This design was run with a modified .lib file in place of the original IHP SG13G2 PDK's. Gate delays, capacitances and power were changed (see the excerpt below), so these are not the results of the original IHP SG13G2. The PDK's .lef, .gds and wire RC files are unchanged.

### src/rtl/inst_fetcher.sv
// -----------------------------------------------------------------------------
// inst_fetcher
//   Byte-serial instruction fetch unit. Fetches 32-bit little-endian words one
//   byte at a time through a shared memory arbiter and buffers completed words
//   in a small queue for the decoder. Only one instruction is in flight at a
//   time. With continuous grants a new fetch starts in the same cycle the last
//   byte of the previous one arrives, so throughput is one word per 4 cycles.
//
// Parameters
//   RESET_PC     fetch address after reset
//   QUEUE_DEPTH  instruction queue entries (power of 2, >= 2)
//
// Ports
//   clk_in          clock, rising edge
//   rst_in          synchronous reset, active high
//   rdy_in          global enable, low = stall
//   redirect_valid  flush queue and restart fetch at redirect_pc
//   redirect_pc     new fetch address (not realigned)
//   mem_req         byte read request to the arbiter
//   mem_addr        byte address of the request
//   mem_grant       arbiter accepted mem_addr this cycle
//   mem_din         data for the address granted in the previous cycle
//   out_valid       queue head holds a complete instruction
//   out_inst        head instruction word
//   out_pc          address of the head instruction
//   out_ready       decoder accepts the head this cycle
// -----------------------------------------------------------------------------
module inst_fetcher #(
  parameter logic [31:0] RESET_PC    = 32'h0,
  parameter int          QUEUE_DEPTH = 2
) (
  input  logic        clk_in,
  input  logic        rst_in,
  input  logic        rdy_in,
  input  logic        redirect_valid,
  input  logic [31:0] redirect_pc,
  output logic        mem_req,
  output logic [31:0] mem_addr,
  input  logic        mem_grant,
  input  logic [7:0]  mem_din,
  output logic        out_valid,
  output logic [31:0] out_inst,
  output logic [31:0] out_pc,
  input  logic        out_ready
);

  localparam int AW = (QUEUE_DEPTH > 1) ? $clog2(QUEUE_DEPTH) : 1;
  localparam int CW = AW + 1;

  typedef enum logic {IDLE, FETCH} state_t;

  state_t          state;
  logic [31:0]     fetch_pc;
  logic [2:0]      issue_idx;   // bytes granted for the current word (0..4)
  logic [2:0]      rcv_idx;     // bytes received for the current word (0..4)
  logic            byte_due;    // a grant last cycle means mem_din is live now
  logic [31:0]     inst;
  logic [AW-1:0]   rd_ptr;
  logic [AW-1:0]   wr_ptr;
  logic [CW-1:0]   count;
  logic [31:0]     q_inst [QUEUE_DEPTH];
  logic [31:0]     q_pc   [QUEUE_DEPTH];

  logic        run;
  logic        done;
  logic        deq;
  logic        slot_free;
  logic        grant;
  logic [31:0] asm_inst;

  // Redirect wins over every other action of an active cycle.
  assign run  = rdy_in && !redirect_valid;
  // Word completes when byte 3 arrives, or on the first active cycle after it
  // was captured during a stall.
  assign done = run && (state == FETCH) &&
                ((rcv_idx == 3'd4) || (byte_due && rcv_idx == 3'd3));
  assign deq  = run && out_valid && out_ready;
  // A new fetch reserves a slot: occupancy after this cycle's enqueue and
  // dequeue must leave room for it.
  assign slot_free = (int'(count) + 1 - int'(deq)) < QUEUE_DEPTH;

  // While the last byte arrives, the next word's byte 0 may already be issued;
  // its address is fetch_pc + 4, which is exactly fetch_pc + issue_idx.
  assign mem_req  = run && (state == FETCH) &&
                    ((issue_idx < 3'd4) || (done && slot_free));
  assign mem_addr = fetch_pc + {29'd0, issue_idx};
  assign grant    = mem_req && mem_grant;

  assign out_valid = (count != '0);
  assign out_inst  = out_valid ? q_inst[rd_ptr] : '0;
  assign out_pc    = out_valid ? q_pc[rd_ptr]   : '0;

  // Current word with the arriving byte merged in at its little-endian lane.
  always_comb begin
    // NOTE: defaulting every always_comb output first keeps paths that skip an
    // assignment from inferring a latch.
    asm_inst = inst;
    if (byte_due && !rcv_idx[2]) begin
      case (rcv_idx[1:0])
        2'd0: asm_inst[7:0]   = mem_din;
        2'd1: asm_inst[15:8]  = mem_din;
        2'd2: asm_inst[23:16] = mem_din;
        2'd3: asm_inst[31:24] = mem_din;
      endcase
    end
  end

  // NOTE: sequential state uses non-blocking assignments so every register
  // samples the pre-edge values regardless of statement order.
  always_ff @(posedge clk_in) begin
    if (rst_in) begin
      state     <= IDLE;
      fetch_pc  <= RESET_PC;
      issue_idx <= '0;
      rcv_idx   <= '0;
      byte_due  <= 1'b0;   // drops any byte returning after reset
      inst      <= '0;
      rd_ptr    <= '0;
      wr_ptr    <= '0;
      count     <= '0;
    end else if (!rdy_in) begin
      // Stalled: everything holds, but a byte already on its way is kept.
      byte_due <= 1'b0;
      if (byte_due && !rcv_idx[2]) begin
        inst    <= asm_inst;
        rcv_idx <= rcv_idx + 3'd1;
      end
    end else if (redirect_valid) begin
      state     <= IDLE;
      fetch_pc  <= redirect_pc;
      issue_idx <= '0;
      rcv_idx   <= '0;
      byte_due  <= 1'b0;   // the byte returning in this cycle is discarded
      inst      <= '0;
      rd_ptr    <= '0;
      wr_ptr    <= '0;
      count     <= '0;
    end else begin
      byte_due <= grant;
      if (done) begin
        wr_ptr   <= wr_ptr + AW'(1);
        fetch_pc <= fetch_pc + 32'd4;
        rcv_idx  <= '0;
        inst     <= '0;
        if (slot_free) begin
          state     <= FETCH;
          issue_idx <= grant ? 3'd1 : 3'd0;
        end else begin
          state     <= IDLE;
          issue_idx <= '0;
        end
      end else begin
        if (byte_due) begin
          inst    <= asm_inst;
          rcv_idx <= rcv_idx + 3'd1;
        end
        if (grant) issue_idx <= issue_idx + 3'd1;
        if (state == IDLE && int'(count) < QUEUE_DEPTH) state <= FETCH;
      end
      if (deq) rd_ptr <= rd_ptr + AW'(1);
      if (done && !deq)      count <= count + CW'(1);
      else if (!done && deq) count <= count - CW'(1);
    end
  end

  // NOTE: queue storage is not reset; entries are only visible through
  // out_valid, and the outputs are forced to zero while the queue is empty.
  always_ff @(posedge clk_in) begin
    if (!rst_in && done) begin
      q_inst[wr_ptr] <= asm_inst;
      q_pc[wr_ptr]   <= fetch_pc;
    end
  end

endmodule

### config.mk
export PLATFORM = ihp-sg13g2
export DESIGN_NAME = inst_fetcher
export DESIGN_NICKNAME = d
export VERILOG_FILES = /design/src/rtl/inst_fetcher.sv
export SDC_FILE = /design/constraint.sdc
export NUM_CORES = 1
export LEC_CHECK = 0
export BUFFER_PORTS_ARGS = -buffer_cell sg13g2_buf_4
export CAP_MARGIN = 20
export CORE_UTILIZATION = 40
export CTS_CLUSTER_DIAMETER = 120
export DETAILED_ROUTE_END_ITERATION = 6
export LIB_FILES = /design/modified/sg13g2_stdcell_typ_1p20V_25C.lib
export PLACE_DENSITY = 0.57
export SLEW_MARGIN = 20
export SYNTH_ARGS = -nofsm -noshare
export SYNTH_HDL_FRONTEND = slang
export SYNTH_SLANG_ARGS = --single-unit
### constraint.sdc
create_clock -name clk_in -period 2 [get_ports clk_in]
set_input_delay 0 -clock clk_in [delete_from_list [all_inputs] [get_ports clk_in]]
set_output_delay 0 -clock clk_in [all_outputs]
set_load 0.05 [all_outputs]
### ihp-sg13g2_excerpts/config.mk
# Some lines of ihp-sg13g2/config.mk
# The design's config.mk overrides what is set with ?=.
export DONT_USE_CELLS += \
sg13g2_lgcp_1 \
sg13g2_sighold \
sg13g2_slgcp_1 \
sg13g2_dfrbp_2
export CORE_MARGIN ?= 17.5
export PLACE_DENSITY ?= 0.65
export MIN_ROUTING_LAYER    ?= Metal2
export MAX_ROUTING_LAYER    ?= Metal5
### ihp-sg13g2_excerpts/tech.lef
# Some lines of ihp-sg13g2/lef/sg13g2_tech.lef
LAYER Metal2
  TYPE ROUTING ;
  DIRECTION VERTICAL ;
  PITCH 0.48 ;
  WIDTH 0.20 ;
END Metal2
LAYER Metal3
  TYPE ROUTING ;
  DIRECTION HORIZONTAL ;
  PITCH 0.42 ;
  WIDTH 0.20 ;
END Metal3
LAYER Metal4
  TYPE ROUTING ;
  DIRECTION VERTICAL ;
  PITCH 0.48 ;
  WIDTH 0.20 ;
END Metal4
LAYER Metal5
  TYPE ROUTING ;
  DIRECTION HORIZONTAL ;
  PITCH 0.42 ;
  WIDTH 0.20 ;
END Metal5
# Some lines of ihp-sg13g2/lef/sg13g2_stdcell.lef
SITE CoreSite
  CLASS CORE ;
  SIZE 0.48 BY 3.78 ;
END CoreSite
### ihp-sg13g2_excerpts/setRC.tcl
# Some lines of ihp-sg13g2/setRC.tcl
# kohm/um and pF/um, for estimates until the routed wires are extracted.
set_layer_rc -layer Metal2 -resistance 2.53519E-03 -capacitance 1.69121E-04
set_layer_rc -layer Metal3 -resistance 1.54329E-03 -capacitance 1.82832E-04
set_layer_rc -layer Metal4 -resistance 6.31424E-04 -capacitance 1.66454E-04
set_layer_rc -layer Metal5 -resistance 6.84051E-04 -capacitance 8.57431E-05
set_wire_rc -signal -resistance 2.07259E-03 -capacitance 1.73072E-04
set_wire_rc -clock -resistance 2.48603E-03 -capacitance 1.44812E-04
### ihp-sg13g2_excerpts/modified/cells.lib
/* modified .lib: these are not the original PDK's values */
/* Excerpt of the modified library that the flow read. It holds, for a selection of cell families,
   the type with the most instances after synthesis of run 1. Some cells of the worst setup path
   after layout of run 1 are included. Some of that path's arcs have their delay table, with only
   the index points near the path's slews and loads. Where several tables fit an arc's edges, the
   slowest sets its delay; tables that set no delay on this path are left out. Further tables are
   examples, with their first few index points only. Everything else is left out. */
/* /design/modified/sg13g2_stdcell_typ_1p20V_25C.lib (modified) */
library (sg13g2_stdcell_typ_1p20V_25C) {
  delay_model : table_lookup;
  capacitive_load_unit (1,pf);
  leakage_power_unit : "1pW";
  time_unit : "1ns";
  voltage_unit : "1V";
  input_threshold_pct_fall : 50;
  input_threshold_pct_rise : 50;
  nom_voltage : 1.2;
  output_threshold_pct_fall : 50;
  output_threshold_pct_rise : 50;
  slew_lower_threshold_pct_fall : 20;
  slew_lower_threshold_pct_rise : 20;
  slew_upper_threshold_pct_fall : 80;
  slew_upper_threshold_pct_rise : 80;
  power_lut_template (POWER_7x7ds1) {
    variable_1 : input_transition_time;
    variable_2 : total_output_net_capacitance;
  }
  lu_table_template (TIMING_DELAY_7x7ds1) {
    variable_1 : input_net_transition;
    variable_2 : total_output_net_capacitance;
  }
  power_lut_template (passive_POWER_7x1ds1) {
    variable_1 : input_transition_time;
  }
  cell (sg13g2_a21oi_1) {
    area : 9.072;
    cell_leakage_power : 62.9624;
    pin (Y) {
      direction : "output";
      function : "!((A1*A2)+B1)";
    }
    pin (A1) {
      direction : "input";
      capacitance : 0.00331531;
    }
    pin (A2) {
      direction : "input";
      capacitance : 0.00335444;
    }
    pin (B1) {
      direction : "input";
      capacitance : 0.00316612;
    }
  }
  cell (sg13g2_a22oi_1) {
    area : 10.8486;
    pin (Y) {
      direction : "output";
      function : "!((A1*A2)+(B1*B2))";
      timing () {
        related_pin : "A1";
        timing_sense : negative_unate;
        timing_type : combinational;
        when : "(A2 * B1)";
        cell_fall (TIMING_DELAY_7x7ds1) {
          index_1 ("0.174, 0.3294");
          index_2 ("0.001, 0.0234");
          values ( \
            "0.104184, 0.236649", \
            "0.135177, 0.301122" \
          );
        }
      }
    }
    pin (A1) {
      direction : "input";
      capacitance : 0.00341397;
    }
    pin (A2) {
      direction : "input";
      capacitance : 0.00340526;
    }
    pin (B1) {
      direction : "input";
      capacitance : 0.00334166;
    }
    pin (B2) {
      direction : "input";
      capacitance : 0.00331693;
    }
  }
  cell (sg13g2_and2_1) {
    area : 9.072;
    cell_leakage_power : 123.849;
    pin (X) {
      direction : "output";
      function : "(A*B)";
      timing () {
        related_pin : "B";
        timing_sense : positive_unate;
        timing_type : combinational;
        cell_rise (TIMING_DELAY_7x7ds1) {
          index_1 ("0.0966, 0.174, 0.3294");
          index_2 ("0.0234, 0.039");
          values ( \
            "0.179985, 0.225813", \
            "0.203375, 0.249263", \
            "0.237949, 0.283755" \
          );
        }
      }
    }
    pin (A) {
      direction : "input";
      capacitance : 0.00282224;
    }
    pin (B) {
      direction : "input";
      capacitance : 0.00281509;
    }
  }
  cell (sg13g2_buf_1) {
    area : 7.2576;
    cell_leakage_power : 69.4997;
    pin (X) {
      direction : "output";
      function : "A";
    }
    pin (A) {
      direction : "input";
      capacitance : 0.00230866;
    }
  }
  cell (sg13g2_buf_4) {
    area : 14.5152;
    pin (X) {
      direction : "output";
      function : "A";
      timing () {
        related_pin : "A";
        timing_sense : positive_unate;
        timing_type : combinational;
        cell_rise (TIMING_DELAY_7x7ds1) {
          index_1 ("0.0966, 0.174");
          index_2 ("0.001, 0.0936");
          values ( \
            "0.0720397, 0.121187", \
            "0.0909242, 0.141654" \
          );
        }
      }
    }
    pin (A) {
      direction : "input";
      capacitance : 0.00377619;
    }
  }
  cell (sg13g2_dfrbpq_1) {
    area : 48.9888;
    cell_leakage_power : 423.728;
    pin (Q) {
      direction : "output";
      function : "IQ";
      timing () {
        related_pin : "CLK";
        timing_sense : non_unate;
        timing_type : rising_edge;
        cell_rise (TIMING_DELAY_7x7ds1) {
          index_1 ("0.0186, 0.0966, 0.174");
          index_2 ("0.001, 0.0234, 0.039");
          values ( \
            "0.187574, 0.265867, 0.317846", \
            "0.23266, 0.311642, 0.363761", \
            "0.263462, 0.3423, 0.394405" \
          );
        }
      }
    }
    pin (CLK) {
      direction : "input";
      capacitance : 0.00329592;
      internal_power () {
        rise_power (passive_POWER_7x1ds1) {
          index_1 ("0.0186, 0.0966, 0.174");
          values ( \
            "0.013698, 0.013219, 0.0132518" \
          );
        }
      }
    }
    pin (D) {
      direction : "input";
      capacitance : 0.00168935;
    }
    pin (RESET_B) {
      direction : "input";
      capacitance : 0.00605313;
    }
    ff (IQ,IQN) {
      clear : "RESET_B'";
      clocked_on : "CLK";
      next_state : "D";
    }
  }
  cell (sg13g2_inv_1) {
    area : 5.4432;
    cell_leakage_power : 63.0032;
    pin (Y) {
      direction : "output";
      function : "!(A)";
      timing () {
        related_pin : "A";
        timing_sense : negative_unate;
        timing_type : combinational;
        cell_rise (TIMING_DELAY_7x7ds1) {
          index_1 ("0.0186, 0.0966");
          index_2 ("0.001, 0.0234");
          values ( \
            "0.0230325, 0.0950845", \
            "0.0446134, 0.142664" \
          );
        }
      }
    }
    pin (A) {
      direction : "input";
      capacitance : 0.0025807;
    }
  }
  cell (sg13g2_mux2_1) {
    area : 18.144;
    cell_leakage_power : 123.169;
    pin (X) {
      direction : "output";
      function : "(!S*A0)+(S*A1)";
      timing () {
        related_pin : "A0";
        timing_sense : positive_unate;
        timing_type : combinational;
        cell_rise (TIMING_DELAY_7x7ds1) {
          index_1 ("0.0186, 0.0966, 0.174");
          index_2 ("0.001, 0.0234");
          values ( \
            "0.0637652, 0.120764", \
            "0.0924288, 0.149696", \
            "0.111934, 0.169922" \
          );
        }
      }
      internal_power () {
        related_pin : "S";
        rise_power (POWER_7x7ds1) {
          index_1 ("0.0186, 0.0966, 0.174");
          index_2 ("0.001, 0.0234");
          values ( \
            "0.0153397, 0.015983", \
            "0.0151854, 0.015796", \
            "0.0151326, 0.0156236" \
          );
        }
      }
    }
    pin (A0) {
      direction : "input";
      capacitance : 0.00269713;
    }
    pin (A1) {
      direction : "input";
      capacitance : 0.00279807;
    }
    pin (S) {
      direction : "input";
      capacitance : 0.0048988;
    }
  }
  cell (sg13g2_nand2_1) {
    area : 7.2576;
    cell_leakage_power : 78.8082;
    pin (Y) {
      direction : "output";
      function : "!(A*B)";
    }
    pin (A) {
      direction : "input";
      capacitance : 0.00256848;
    }
    pin (B) {
      direction : "input";
      capacitance : 0.00265053;
    }
  }
  cell (sg13g2_nand3_1) {
    area : 9.072;
    pin (Y) {
      direction : "output";
      function : "!(A*B*C)";
      timing () {
        related_pin : "B";
        timing_sense : negative_unate;
        timing_type : combinational;
        cell_fall (TIMING_DELAY_7x7ds1) {
          index_1 ("0.0186, 0.0966");
          index_2 ("0.001, 0.0234");
          values ( \
            "0.0527817, 0.186757", \
            "0.0785079, 0.220834" \
          );
        }
      }
    }
    pin (A) {
      direction : "input";
      capacitance : 0.002563;
    }
    pin (B) {
      direction : "input";
      capacitance : 0.00267845;
    }
    pin (C) {
      direction : "input";
      capacitance : 0.00265146;
    }
  }
  cell (sg13g2_nor2_1) {
    area : 7.2576;
    cell_leakage_power : 81.265;
    pin (Y) {
      direction : "output";
      function : "!(A+B)";
      timing () {
        related_pin : "A";
        timing_sense : negative_unate;
        timing_type : combinational;
        cell_rise (TIMING_DELAY_7x7ds1) {
          index_1 ("0.0186, 0.0966, 0.174");
          index_2 ("0.001, 0.0234");
          values ( \
            "0.0398505, 0.164271", \
            "0.0623301, 0.193838", \
            "0.0745446, 0.219636" \
          );
        }
      }
    }
    pin (A) {
      direction : "input";
      capacitance : 0.00246295;
    }
    pin (B) {
      direction : "input";
      capacitance : 0.00236444;
    }
  }
  cell (sg13g2_o21ai_1) {
    area : 9.072;
    cell_leakage_power : 111.443;
    pin (Y) {
      direction : "output";
      function : "!((A1+A2)*B1)";
      timing () {
        related_pin : "A2";
        timing_sense : negative_unate;
        timing_type : combinational;
        cell_rise (TIMING_DELAY_7x7ds1) {
          index_1 ("0.0966, 0.174");
          index_2 ("0.0234, 0.039");
          values ( \
            "0.239392, 0.34173", \
            "0.272455, 0.375209" \
          );
        }
      }
      internal_power () {
        related_pin : "B1";
        rise_power (POWER_7x7ds1) {
          index_1 ("0.0186, 0.0966");
          index_2 ("0.001, 0.0234");
          values ( \
            "0.00336597, 0.0043867", \
            "0.00306115, 0.00391759" \
          );
        }
      }
    }
    pin (A1) {
      direction : "input";
      capacitance : 0.00330412;
    }
    pin (A2) {
      direction : "input";
      capacitance : 0.00327379;
    }
    pin (B1) {
      direction : "input";
      capacitance : 0.00314544;
    }
  }
  cell (sg13g2_or4_1) {
    area : 14.5152;
    cell_leakage_power : 71.9832;
    pin (X) {
      direction : "output";
      function : "(A+B+C+D)";
      timing () {
        related_pin : "A";
        timing_sense : positive_unate;
        timing_type : combinational;
        cell_rise (TIMING_DELAY_7x7ds1) {
          index_1 ("0.0186, 0.0966");
          index_2 ("0.001, 0.0234");
          values ( \
            "0.0452585, 0.091918", \
            "0.0741221, 0.120679" \
          );
        }
      }
    }
    pin (A) {
      direction : "input";
      capacitance : 0.00253609;
    }
    pin (B) {
      direction : "input";
      capacitance : 0.00244721;
    }
    pin (C) {
      direction : "input";
      capacitance : 0.0024151;
    }
    pin (D) {
      direction : "input";
      capacitance : 0.00233464;
    }
  }
  cell (sg13g2_tiehi) {
    area : 7.2576;
    cell_leakage_power : 56.3241;
    pin (L_HI) {
      direction : "output";
      function : "1";
    }
  }
  cell (sg13g2_xnor2_1) {
    area : 14.5152;
    cell_leakage_power : 132.442;
    pin (Y) {
      direction : "output";
      function : "!(A^B)";
      timing () {
        related_pin : "B";
        timing_sense : non_unate;
        timing_type : combinational;
        cell_rise (TIMING_DELAY_7x7ds1) {
          index_1 ("0.0186, 0.0966");
          index_2 ("0.001, 0.0234");
          values ( \
            "0.0325266, 0.124345", \
            "0.052053, 0.149194" \
          );
        }
      }
    }
    pin (A) {
      direction : "input";
      capacitance : 0.00635262;
    }
    pin (B) {
      direction : "input";
      capacitance : 0.00574979;
    }
  }
}
The following results are with the modified .lib, not the original.
=== Use of the excerpt's cells after synthesis of run 1 ===
{| class="wikitable"
|+ Cells by type
! cell !! count !! area of all instances (sq um)
|-
| dfrbpq_1 || 205 || 10,042.7
|-
| nand2_1 || 140 || 1,016.1
|-
| mux2_1 || 131 || 2,376.9
|-
| o21ai_1 || 126 || 1,143.1
|-
| a21oi_1 || 101 || 916.3
|-
| nand3_1 || 75 || 680.4
|-
| buf_1 || 73 || 529.8
|-
| inv_1 || 63 || 342.9
|-
| nor2_1 || 38 || 275.8
|-
| xnor2_1 || 30 || 435.5
|-
| buf_4 || 17 || 246.8
|-
| and2_1 || 17 || 154.2
|-
| a22oi_1 || 14 || 151.9
|-
| or4_1 || 5 || 72.6
|-
| tiehi || 1 || 7.3
|-
| other types (24) || 241 || 2,688.9
|-
| all cells || 1,277 || 21,081.0
|}

=== Slew, load and delay along the final worst setup path of run 1 ===
Extracted parasitics: loads include the wires, and delays are computed at the effective capacitance, not at the whole load.

* Kind: reg2out
* Launch clock arrival: 0.1826 ns

{| class="wikitable"
|+ Arcs
! cell !! arc !! edge in and out !! wire delay to the input (ns) !! input slew (ns) !! fanout !! load (pF) !! cell delay (ns)
|-
| dfrbpq_1 || CLK to Q || rise to rise || 0.0000 || 0.0175 || 6 || 0.0348 || 0.3028
|-
| a22oi_1 || A1 to Y || rise to fall || 0.0003 || 0.1753 || 2 || 0.0076 || 0.1437
|-
| o21ai_1 || A2 to Y || fall to rise || 0.0001 || 0.1006 || 5 || 0.0242 || 0.2464
|-
| and2_1 || B to X || rise to rise || 0.0005 || 0.2512 || 6 || 0.0338 || 0.2511
|-
| buf_1 || A to X || rise to rise || 0.0003 || 0.1528 || 7 || 0.0333 || 0.1228
|-
| nand3_1 || B to Y || rise to fall || 0.0004 || 0.0907 || 1 || 0.0066 || 0.1117
|-
| xnor2_1 || B to Y || fall to rise || 0.0001 || 0.0916 || 1 || 0.0144 || 0.1086
|-
| buf_4 || A to X || rise to rise || 0.0004 || 0.1032 || 1 || 0.0544 || 0.1013
|}

* Arrival time: 1.5741 ns
* Required time: 2.0000 ns
* Path slack: 0.4259 ns

The following results are with the modified .lib, not the original.
==> results of run 1 <==
## logic make-up after synthesis
group	after synthesis
buffers and inverters	204
XOR/XNOR	34
AO/OA/AOI/OAI	255
AND/OR/NAND/NOR	447
multiplexers	131
flip-flops	205
other	1
## routing by layer
layer | routed length [um] | vias up | GRT usage [%]
Metal5 | 0 | - | 0
Metal4 | 1170 | 0 | 0.142
Metal3 | 22100 | 181 | 14.9
Metal2 | 22300 | 4312 | 19.2
Metal1 | - | 5093 | -
## report_power, final
group / switching (W) / total [W] / internal (W)
clock: 0.00132 / 0.00464 / 0.00332
sequential: 0.0000353 / 0.00700 / 0.00697
combinational: 0.000308 / 0.000556 / 0.000248
## sequential cells by signal, summed over array words and instances (netlist names), named ones only
| signal | flops |
|---|---|
| wr_ptr | 1 |
| fetch_pc | 32 |
| state | 1 |
| issue_idx | 3 |
| q_pc | 64 |
| count | 2 |
| inst | 32 |
| byte_due | 1 |
| rcv_idx | 3 |
| rd_ptr | 1 |
| q_inst | 64 |
## area by class of cell
class / count / area [sq um]
Fill cell: 3015 / 26000
Sequential cell: 205 / 10000
Multi-Input combinational cell: 867 / 9310
Timing Repair Buffer: 294 / 3310
Tie cell: 205 / 1490
Clock buffer: 33 / 1390
Inverter: 63 / 343
Clock inverter: 1 / 10.9
## worst paths after layout
| path | to | slack, ns | cells after the start | startpoint |
|---|---|---|---|---|
| min | fetch_pc[21]$_SDFFE_PP0P_ | 0.02 | 3 | redirect_pc[21] |
| max | mem_addr[13] | 0.43 | 7 | fetch_pc[0]$_SDFFE_PP0P_ |
| min reg2reg | q_pc[1][23]$_DFFE_PP_ | 0.33 | 1 | q_pc[1][23]$_DFFE_PP_ |
| max reg2reg | q_inst[1][16]$_DFFE_PP_ | 0.43 | 7 | rcv_idx[0]$_SDFFE_PP0P_ |
## repair_timing
| action | 4_1_cts | 5_1_grt |
|---|---|---|
| endpoints found under the hold margin | 34 | 0 |
| hold buffers | 14 | 0 |
| setup endpoints to repair | 0 | 0 |
| gates resized for setup | 0 | 0 |
## layout by cell type (no fill, tap or decap), types with 5 or more instances in the layout
cell           instances
buf_1                134
nand3b_1               6
o21ai_1              126
dfrbpq_1             205
xnor2_1               30
or4_1                  5
a22oi_1               14
and2_1                17
nand2b_1              74
tiehi                205
nor2_1                38
nor4_2                 6
buf_8                  5
inv_1                 63
nand4_1               21
mux2_1               131
buf_4                145
buf_16                28
a21oi_1              101
nand3_1               75
and3_1                 6
a221oi_1               8
nor3_1                18
dlygate4sd3_1         14
and4_1                 7
nor4_1                13
nand2_1              140
## per-stage QoR
step	hold WS [ns]	setup slack, ns	total power (W)	instances
finish	0.0195	0.426	0.0122	1668
global route	0.00784	0.266	0.0124	1668
CTS	0.000622	0.381	0.0122	1668
detailed placement	0.142	0.419	0.00757	1620
global placement	0.143	0.445	0.00757	1619
floorplan	0.119	0.849	0.00739	1481
## worst max-delay path, stage by stage, from the launching register on
cell	delay [ns]
dfrbpq_1	0.30
a22oi_1	0.14
o21ai_1	0.25
and2_1	0.25
buf_1	0.12
nand3_1	0.11
xnor2_1	0.11
buf_4	0.10
==> reports/results.ini, run 1 <==
[sta]
skew_ns=0.00438
rsz0062_at_grt=no
finalMaxSlewViolations=0
fin_crit_ns=1.57
max_slew_margin_pct=83.1
fmax_mhz=635
setup-violations-final=0
finalSetupTns_ns=0
drv_fanout=0
worst_slew_pin_slew_ns=0.423
fin_crit_sh_pct=78.7
final-hold-violation-count=0

[clocking]
path_clk_slew_ns=0.02
htree_levels=2
max-clock-path-buffers=3
cts.sinks=205
clkLatencyLatePin_ns=0.18
cts_root_buf=buf_8
cts_buffers=31
postCtsSetupBuffers=0
cts_tree=done

[layout]
nNetsFinal=1713
diodes=0
finish.utilization_pct=49.9
layout-drive-gt1-share_pct=11.9
final_area_sq_um=25900
syn2layout_area_growth_pct=22.9

[placement]
hpwl_mm=36.3
portBuffers=143
place.gp.congestion=0.509
placed_area_sq_um=24300

[floorplanning]
tap_cells=0
die_height_um=265
coreArea_sq_um=51900
die_width_um=265
rows=60
die_area_sq_um=70000
start_util_pct=40.6
io_pins=144

[synthesis]
syn_inst=1277
synthDistinctLibCells=39
synthMuxAreaShare_pct=11.3
synthTopCellsByArea=dfrbpq_1, mux2_1, o21ai_1, nand2_1, a21oi_1
synth_simple_gate_area_share_pct=19.1
yosys_warnings=1
synth_area_sq_um=21100
yosysTopAreaCellShare_pct=47.6
synth_xor_area_share_pct=2.34
syn_area_per_cell_sq_um=16.5
synth_comb_area_leader=simple AND/OR/NAND/NOR gates
synth_compound_area_share_pct=11.4
synth.most_common_cell=dfrbpq_1
synth_seq_area_share_pct=47.6
netlist_top_cells_count=dfrbpq_1, nand2_1, mux2_1
synth_flop_cell=dfrbpq_1
synth_top_cell_by_area=dfrbpq_1
ys_ff_latch=205

[grt]
grt_first_pass_wirelength_mm=69.4
grt_max_degree=9
grt_pass1_vias=9906
grt_overflow=0
antenna_found_initial=0
grt_use_total_pct=8.48

[setup_path]
cp-end-kind=output port
crit_type=reg2out
arrival_ns=1.57
critPathRequiredTime_ns=2.00
cp_max_fo=7
startpoint_type=register

[routing]
wl_per_cell_um=27.3
route.detailed.drc=0
drtAntennaViolNets=0
drt-total-wl_mm=45.6
vias_per_cell=5.75
drt_iter0_drc=542
first_pass_iters=6
via_count=9586

[run]
cap_violations=0

[power_and_ir_drop]
power.density_nw_per_um2=471
vdd_ir_drop_max_mv=10.1
leakagePower_nw=1630

[min_path]
hold_class=in2reg

[run_status]
outcome=finished, final reports clean

Note: power is estimated with default switching activity, not from simulation.
==> run 2, diff against run 1 <==
--- a/config.mk
+++ b/config.mk
@@ -11,7 +11,7 @@
 export CTS_CLUSTER_DIAMETER = 120
 export DETAILED_ROUTE_END_ITERATION = 6
 export LIB_FILES = /design/modified/sg13g2_stdcell_typ_1p20V_25C.lib
-export PLACE_DENSITY = 0.57
+export PLACE_DENSITY = 0.59
 export SLEW_MARGIN = 20
 export SYNTH_ARGS = -nofsm -noshare
 export SYNTH_HDL_FRONTEND = slang
==> constraint.sdc (replaced) <==
create_clock -name clk_in -period 1.3 [get_ports clk_in]
set_input_delay 0 -clock clk_in [delete_from_list [all_inputs] [get_ports clk_in]]
set_output_delay 0 -clock clk_in [all_outputs]
set_load 0.05 [all_outputs]
The following results are with the modified .lib, not the original.
==> reports/results.ini, run 2 (synthesis gave the netlist of run 1 again) <==
[setup_path]
startpoint_type=register  ; unchanged
crit_type=reg2out  ; unchanged
critPathRequiredTime_ns=1.30  ; was 2.00 ns
cp-end-kind=output port  ; unchanged
cp_max_fo=7  ; unchanged
arrival_ns=1.24  ; was 1.57 ns

[clocking]
cts_tree=done  ; unchanged
cts_buffers=31  ; unchanged
htree_levels=2  ; unchanged
cts.sinks=205  ; unchanged
cts_root_buf=buf_8  ; unchanged
clkLatencyLatePin_ns=0.18  ; about the same
max-clock-path-buffers=3  ; unchanged
path_clk_slew_ns=0.02  ; about the same

[grt]
grt_overflow=0  ; unchanged
use_metal3_pct=15.1  ; was 14.9%
top_usage_layer=Metal2  ; unchanged
grt_max_degree=9  ; unchanged
metal2_usage_pct=19.8  ; was 19.2%
antenna_found_initial=0  ; unchanged
grt_pass1_vias=10500  ; was 9,906
grt_use_total_pct=8.63  ; was 8.48%
grt_use_metal4_pct=0.0308  ; was 0.142%
grt_first_pass_wirelength_mm=70.9  ; was 69.4 mm

[sta]
max_slew_margin_pct=91.9  ; was 83.1%
fin_ws_ns=0.0598  ; was 0.426 ns
fmax_mhz=806
finalMaxSlewViolations=0  ; unchanged
fin_crit_ns=1.24
skew_ns=0.00726  ; was 0.00438 ns
final-hold-violation-count=0  ; unchanged
drv_fanout=0  ; unchanged
rsz0062_at_grt=yes  ; was no
fin_crit_sh_pct=95.4
worst_slew_pin_slew_ns=0.204  ; was 0.423 ns
setup-violations-final=0  ; unchanged

[placement]
portBuffers=143  ; unchanged
placed_cells=1700  ; was 1,620
hpwl_mm=36.9  ; was 36.3 mm
place_ws_ns=0.00816  ; was 0.419 ns
place.gp.congestion=0.528  ; was 0.509

[routing]
via_count=9934  ; was 9,586
wl_per_cell_um=26.3  ; was 27.3 um
drt-total-wl_mm=46.5  ; was 45.6 mm
route.detailed.drc=0  ; unchanged
drt_iter0_drc=458  ; was 542
vias_per_cell=5.62  ; was 5.75
first_pass_iters=4  ; was 6
drtAntennaViolNets=0  ; unchanged

[layout]
top_regs=q_inst: 64 flops, q_pc: 64 flops  ; unchanged
nNetsFinal=1812  ; was 1,713
diodes=0  ; unchanged
stdcell_count=1767  ; was 1,668
syn2layout_area_growth_pct=27.8  ; was 22.9%
final_cell_mix=tiehi, buf_1, dfrbpq_1  ; was dfrbpq_1, tiehi, buf_4
finish.utilization_pct=51.9  ; was 49.9%
final_common_cell=tiehi
layout-drive-gt1-share_pct=15.3  ; was 11.9%

[floorplanning]
io_pins=144  ; unchanged
die_area_sq_um=70000  ; unchanged
tap_cells=0  ; unchanged
die_width_um=265  ; unchanged
start_util_pct=40.6  ; unchanged
coreArea_sq_um=51900  ; unchanged
rows=60  ; unchanged
die_height_um=265  ; unchanged

[power_and_ir_drop]
vdd_ir_drop_max_mv=11.8  ; was 10.1 mV
leakagePower_nw=1580  ; was 1630 nW
power_w=0.0188  ; was 0.0122 W
power.density_nw_per_um2=698  ; was 471 nW/um^2

[run]
cap_violations=0  ; unchanged

[min_path]
hold_class=in2reg  ; unchanged

[run_status]
outcome=finished, final reports clean  ; unchanged

[run 2: cell types whose count changed in the layout (fill, tap and decap cells not counted), moves of 3 or more]
cell / delta
nor3_1: -4
dfrbpq_2: +20
nor3_2: +4
buf_2: +30
dfrbpq_1: -20
buf_4: +3
buf_1: +56
buf_8: +11
[run 2: area by class of cell]
cell class / instances / area (sq um)
Clock buffer: 33 / 1390
Clock inverter: 1 / 10.9
Fill cell: 2962 / 25000
Inverter: 63 / 343
Multi-Input combinational cell: 867 / 9360
Sequential cell: 205 / 10100
Tie cell: 205 / 1490
Timing Repair Buffer: 393 / 4280
[run 2: path summary, 6_finish.rpt]
path	start	end	slack, ns	cells after the start
setup / recovery	fetch_pc[2]$_SDFFE_PP0P_	mem_addr[8]	0.06	10
hold / removal	redirect_pc[23]	fetch_pc[23]$_SDFFE_PP0P_	0.02	3
setup reg to reg	rcv_idx[1]$_SDFFE_PP0P_	fetch_pc[24]$_SDFFE_PP0P_	0.08	8
hold reg to reg	q_inst[1][12]$_DFFE_PP_	q_inst[1][12]$_DFFE_PP_	0.33	1
[run 2: layer usage]
layer	routed length (um)	vias to the layer above	share of wire, %
Metal1	-	5287	-
Metal2	23200	4461	50
Metal3	22300	186	48
Metal4	1060	0	2.3
Metal5	0	-	0
[run 2: power by group]
| part | internal [W] | switching [W] |
|---|---|---|
| registers | 0.0107 | 0.0000379 |
| logic | 0.000433 | 0.000504 |
| clock network | 0.00510 | 0.00200 |
| total | 0.0163 | 0.00254 |
[run 2: critical path, cell delays in order, from the launching register on]
cell and delay, ns:
dfrbpq_2 0.24, buf_2 0.08, or2_1 0.07, nor2b_2 0.12
buf_1 0.06, and2_2 0.12, buf_8 0.06, buf_1 0.05
nand2_1 0.06, xnor2_1 0.10, buf_4 0.10
[run 2: what timing repair did]
| item | 4_1_cts | 5_1_grt |
|---|---|---|
| hold endpoints to repair | 30 | 0 |
| resized for setup | 8 | 32 |
| pin swaps | 5 | 15 |
| setup buffers | 2 | 18 |
| hold buffers | 13 | 0 |
| setup endpoints to repair | 21 | 120 |
[run 2: metrics by stage]
stage	area, sq um	hold slack (ns)	setup TNS [ns]
2_1_floorplan	22600	0.119	0
3_3_place_gp	25000	0.151	0
3_5_place_dp	25000	0.158	0
4_1_cts	26700	0.00590	0
5_1_grt	26900	0.0138	-0.0634
6_report	26900	0.0227	0
